===== src/rtl/vm_pkg.sv =====
// vm_pkg: coin codes and output FSM states shared with the vending FSM
package vm_pkg;
  localparam logic [3:0] COIN_NONE = 4'b0000;
  localparam logic [3:0] COIN_5    = 4'b0101;
  localparam logic [3:0] COIN_10   = 4'b1010;
  typedef enum logic [1:0] {IDLE, EMIT, GAP} state_t;
endpackage


===== src/rtl/coin_debounce.sv =====
// coin_debounce: 2-FF sync, debounce filter, rise pulse and sticky jam detector for one coin slot
module coin_debounce #(
  parameter int DEB_CYCLES = 4,
  parameter int JAM_CYCLES = 64
) (
  input  logic clk,
  input  logic reset,
  input  logic raw,
  output logic rise,
  output logic jam
);
  localparam int DW = $clog2(DEB_CYCLES);
  localparam int JW = $clog2(JAM_CYCLES + 1);
  localparam logic [DW-1:0] DEB_MAX = DW'(DEB_CYCLES - 1);
  localparam logic [JW-1:0] JAM_MAX = JW'(JAM_CYCLES);
  logic s1, s2, filt, filt_d;
  logic [DW-1:0] cnt;
  logic [JW-1:0] jcnt;
  assign rise = filt & ~filt_d;
  // synchronize, then let filt follow s2 only after it has differed for DEB_CYCLES cycles
  always_ff @(posedge clk or negedge reset)
    if (!reset) begin
      s1     <= 1'b0;
      s2     <= 1'b0;
      filt   <= 1'b0;
      filt_d <= 1'b0;
      cnt    <= '0;
    end else begin
      s1     <= raw;
      s2     <= s1;
      filt_d <= filt;
      cnt    <= (s2 == filt || cnt == DEB_MAX) ? '0 : cnt + 1'b1;
      if (s2 != filt && cnt == DEB_MAX) filt <= s2;
    end
  // saturating high-time counter; jam latches once filt stays high past JAM_CYCLES
  always_ff @(posedge clk or negedge reset)
    if (!reset) begin
      jcnt <= '0;
      jam  <= 1'b0;
    end else begin
      jcnt <= !filt ? '0 : (jcnt == JAM_MAX ? jcnt : jcnt + 1'b1);
      if (filt && jcnt == JAM_MAX) jam <= 1'b1;
    end
endmodule


===== src/rtl/coin_acceptor.sv =====
// coin_acceptor: debounces two coin slots and serializes accepted coins into single-cycle codes
module coin_acceptor
  import vm_pkg::*;
#(
  parameter int DEB_CYCLES = 4,
  parameter int GAP_CYCLES = 1,
  parameter int JAM_CYCLES = 64
) (
  input  logic       clk,
  input  logic       reset,
  input  logic       coin5_raw,
  input  logic       coin10_raw,
  output logic [3:0] coin_code,
  output logic       coin_valid,
  output logic       reject,
  output logic [1:0] jam,
  output logic       busy
);
  localparam int GW = $clog2(GAP_CYCLES + 1);
  localparam logic [GW-1:0] GAP_MAX = GW'(GAP_CYCLES - 1);
  state_t state, state_n;
  logic rise5, rise10, set5, set10, clr5, clr10;
  logic pend5, pend10, pend5_n, pend10_n, rej_n, busy_n;
  logic [3:0] code_n;
  logic [GW-1:0] gcnt, gcnt_n;
  coin_debounce #(.DEB_CYCLES(DEB_CYCLES), .JAM_CYCLES(JAM_CYCLES)) u_deb5 (
    .clk(clk), .reset(reset), .raw(coin5_raw), .rise(rise5), .jam(jam[0])
  );
  coin_debounce #(.DEB_CYCLES(DEB_CYCLES), .JAM_CYCLES(JAM_CYCLES)) u_deb10 (
    .clk(clk), .reset(reset), .raw(coin10_raw), .rise(rise10), .jam(jam[1])
  );
  assign set5  = rise5 & ~jam[0];
  assign set10 = rise10 & ~jam[1];
  // output FSM next state, pending-flag bookkeeping and overflow detection
  always_comb begin
    state_n = state;
    code_n  = COIN_NONE;
    gcnt_n  = gcnt;
    clr5    = 1'b0;
    clr10   = 1'b0;
    case (state)
      IDLE: begin
        if (pend5) begin
          code_n  = COIN_5;
          clr5    = 1'b1;
          state_n = EMIT;
        end else if (pend10) begin
          code_n  = COIN_10;
          clr10   = 1'b1;
          state_n = EMIT;
        end
      end
      EMIT: begin
        state_n = GAP;
        gcnt_n  = '0;
      end
      GAP: begin
        state_n = (gcnt == GAP_MAX) ? IDLE : GAP;
        gcnt_n  = gcnt + 1'b1;
      end
      default: state_n = IDLE;
    endcase
    pend5_n  = (pend5 & ~clr5) | set5;
    pend10_n = (pend10 & ~clr10) | set10;
    rej_n    = (set5 & pend5 & ~clr5) | (set10 & pend10 & ~clr10);
    busy_n   = (state_n != IDLE) | pend5_n | pend10_n;
  end
  // state, pending flags and registered outputs
  always_ff @(posedge clk or negedge reset)
    if (!reset) begin
      state      <= IDLE;
      gcnt       <= '0;
      pend5      <= 1'b0;
      pend10     <= 1'b0;
      coin_code  <= COIN_NONE;
      coin_valid <= 1'b0;
      reject     <= 1'b0;
      busy       <= 1'b0;
    end else begin
      state      <= state_n;
      gcnt       <= gcnt_n;
      pend5      <= pend5_n;
      pend10     <= pend10_n;
      coin_code  <= code_n;
      coin_valid <= code_n != COIN_NONE;
      reject     <= rej_n;
      busy       <= busy_n;
    end
endmodule


===== config.mk =====
export PLATFORM = asap7
export DESIGN_NAME = coin_acceptor
export DESIGN_NICKNAME = d
export VERILOG_FILES = /design/src/rtl/vm_pkg.sv /design/src/rtl/coin_debounce.sv /design/src/rtl/coin_acceptor.sv
export SDC_FILE = /design/constraint.sdc
export NUM_CORES = 1
export LEC_CHECK = 0
export BUFFER_PORTS_ARGS = -buffer_cell BUFx2_ASAP7_75t_R
export CORE_MARGIN = 1.2
export CORE_UTILIZATION = 59
export CORNER = BC
export CTS_CLUSTER_SIZE = 8
export DETAILED_ROUTE_END_ITERATION = 16
export PLACE_DENSITY = 0.89
export SLEW_MARGIN = 5
export SYNTH_ARGS = -nofsm -noshare
export SYNTH_HDL_FRONTEND = slang
export SYNTH_SLANG_ARGS = --single-unit

===== constraint.sdc =====
# times in ps, capacitances in fF
create_clock -name clk -period 179 [get_ports clk]
set_input_delay 0 -clock clk [delete_from_list [all_inputs] [get_ports clk]]
set_output_delay 0 -clock clk [all_outputs]
set_load 2 [all_outputs]

==> flow_metrics.py <==
metrics = {
    "placed_design": {
        "hpwlAfterDp_um": 243,
        "dpl_cell_area_um2": 26.8,
        "place_congestion": 0.512,
        "portBuffers": 12,
    },
    "worst_setup_path": {
        "end_kind": "flip-flop",
        "critPathTopFamily": "simple AND/OR/NAND/NOR gates",
        "criticalPathCategory": "reg2reg",
        "timing.rr.start": "u_deb10.jcnt[1]",
        "crit_chain": "OR5x2, OAI21x1, AND3x2",
        "cp_max_fo": 6,
        "startpoint_type": "flip-flop",
        "startpoint": "u_deb10.jcnt[1]",
        "cp.arrival_ps": 182,
        "cp.buffers_inverters": 0,
        "slowest_delay_ps": 60,
        "cp.required_ps": 205,
        "crit_path_top_delay_cell": "DFFASRHQNx1",
    },
    "sta": {
        "fin_setup_tns_ps": 0,
        "slew_headroom_pct": 62.2,
        "fmax_mhz": 6430,
        "finalHoldViolCount": 2,
        "worstMarginPinSlew_ps": 121,
        "slew_viol_final": 0,
        "skew_ps": 2.96,
        "period_share_pct": 86.9,
        "setup_viol": 0,
        "hold_ws_ps": -1.77,
        "rsz0062_at_grt": "no",
        "period_needed_ps": 156,
    },
    "logic_synthesis": {
        "synth_comb_area_leader": "simple AND/OR/NAND/NOR gates",
        "yosysMostFrequentCell": "DFFASRHQNx1",
        "synth_area_per_cell_um2": 0.169,
        "yosys.area_share.xor_xnor_pct": 5.49,
        "yosys-top-cells-count": "DFFASRHQNx1, INVx1, AND3x1",
        "yosys.area_share.simple_pct": 19.1,
        "synth.area.top_cells": "DFFASRHQNx1, AND3x1, XOR2x2",
        "synth.distinct_cells": 26,
        "ys_async_sr_fraction_pct": 100,
        "syn_area_um2": 23.4,
        "synth_compound_gate_area_share_pct": 9.54,
        "ys_warn_count": 1,
        "synth_fa_ha_area_share_pct": 0,
        "synth_top_area_share_pct": 60.0,
        "ys_ff_latch": 37,
        "ys_seq_area_share_pct": 60.0,
        "postSynthCellCount": 138,
        "synth_largest_area_cell": "DFFASRHQNx1",
        "ys.flop_type": "DFFASRHQNx1",
    },
    "drt": {
        "viasPerCell": 5.76,
        "num_vias": 1405,
        "routed_wl_um": 326,
        "drtAntennaViolNets": 0,
        "dr.pass1.iters": 4,
        "wl_per_cell_um": 1.34,
        "drtIter0Drc": 21,
        "route.detailed.drc": 0,
    },
    "cts": {
        "cts_buffers": 5,
        "clock_sinks": 37,
        "path_clk_slew_ps": 24,
        "cts_resized": 0,
        "clkLatencyLatePin_ps": 38,
        "h-tree-depth": 2,
        "clockBufferDepth": 2,
        "postCtsSetupBuffers": 0,
        "postCtsHoldBufs": 10,
        "cts_tree": "done",
        "cts-root-buf": "BUFx2",
    },
    "floorplanning": {
        "pin_count": 13,
        "die_w_um": 8.70,
        "design.die.area_um2": 75.6,
        "die_y_um": 8.70,
        "start_util_pct": 63.4,
        "fp.coreArea_um2": 36.9,
        "std_cell_rows": 22,
    },
    "grt": {
        "grt_usage_pct": 5.89,
        "grt_max_degree": 38,
        "overflow": 0,
        "grt_pass1_wl_um": 575,
        "grt_pass1_vias": 1363,
    },
    "power_and_ir_drop": {
        "power.internal_mw": 0.704,
        "leakage_nw": 11.9,
        "clkPwrFrac_pct": 15.7,
        "p_switching_mw": 0.398,
        "ir_drop_mv": 12.9,
        "power_frac_comb_pct": 40.6,
        "p_per_area_nw_per_um2": 39100,
        "switching_share_pct": 36.1,
        "p_total_mw": 1.10,
        "seq_power_share_pct": 43.7,
    },
    "run_status": {
        "violations": "negative hold slack",
        "status": "complete, but fails checks",
    },
    "layout": {
        "fin_nets": 203,
        "final_area_um2": 28.2,
        "syn2layout_area_growth_pct": 20.6,
        "final_core_util_pct": 76.5,
        "diodes": 0,
        "drive_gt1_share_pct": 29.0,
    },
    "hold_path": {
        "hold_path_class": "in2async",
    },
    "flow_run": {
        "max_cap_viol_count": 0,
    },
}
## cells by family (layout without fill, tap and decap cells)
| logic type | count (synthesis) | in the layout |
|---|---|---|
| xor+xnor | 8 | 8 |
| simple gates | 49 | 49 |
| flops | 37 | 37 |
| buf+inv | 24 | 50 |
| other cells | 1 | 37 |
| compound gates | 19 | 19 |
## sequential cells by signal, indices dropped and copies added (netlist names), 2 cells and up
name	flops
u_deb5.cnt	2
u_deb10.jcnt	7
u_deb10.cnt	2
u_deb5.jcnt	7
coin_code	2
## worst reg2reg max path, delay by kind of cell (launching register included)
family	cells	stage delay, ps
simple gates	2	72
flops	1	60
compound gates	1	12
## power by group through the flow
| stage | sequential (mW) | clock [mW] | combinational, mW |
|---|---|---|---|
| after floorplan | 0.478 | 0 | 0.387 |
| after global placement | 0.485 | 0 | 0.431 |
| after detailed placement | 0.491 | 0 | 0.440 |
| after CTS | 0.481 | 0.176 | 0.447 |
| after global routing | 0.489 | 0.185 | 0.468 |
| final | 0.482 | 0.173 | 0.447 |
## cells in the final DEF (no fill, tap or decap), types with 4 or more instances in the layout
master / Yosys / routed
AND2x2: 9 / 9
AND3x1: 11 / 11
AND4x1: 4 / 4
AO21x1: 4 / 4
AOI21x1: 4 / 4
BUFx2: 6 / 28
DFFASRHQNx1: 37 / 37
INVx1: 16 / 16
NAND2x1: 5 / 5
NOR2x1: 9 / 9
OAI21x1: 7 / 7
OR3x1: 4 / 4
TIEHIx1: 1 / 37
XOR2x2: 6 / 6
## through the flow
stage	worst slack (ps)	std cells	hold WS, ps
global placement	30.5	226	1.15
detailed placement	26.9	226	1.23
floorplan	32.1	174	-16.9
finish	23.5	244	-1.77
global route	21.1	244	3.42
CTS	24.2	244	2.20
## final timing paths
path                                   end  slack [ps]  depth (start not counted)
max reg2reg                u_deb10.jcnt[6]          23                          3
min in group clk                u_deb10.s1           6                          5
max in group asynchronous   u_deb10.cnt[0]         152                          3
max                        u_deb10.jcnt[6]          23                          3
min reg2reg                     u_deb10.s2          32                          1
min                         u_deb5.jcnt[4]          -2                          3
## layout make-up
cell class / count / area [µm²]
tie cells: 37 / 1.62
inverters: 17 / 0.758
clock buffers: 7 / 0.612
multi-input cells: 76 / 7.98
clock inverters: 1 / 0.0729
repair buffers: 25 / 1.87
flip-flops and latches: 37 / 14.0
well taps: 44 / 1.28
fillers: 163 / 8.68
## metal layers
| metal | vias up | part of all wire, % | GRT usage, % | routed length [µm] |
|---|---|---|---|---|
| M7 | - | 0 | 0 | 0 |
| M6 | 0 | 0 | 0 | 0 |
| M5 | 0 | 2.1 | 2.18 | 7 |
| M4 | 9 | 10 | 2.52 | 33 |
| M3 | 91 | 53 | 12.3 | 174 |
| M2 | 773 | 34 | 11.7 | 111 |
| M1 | 532 | - | - | - |
Note: power is estimated with default switching activity, not from simulation.
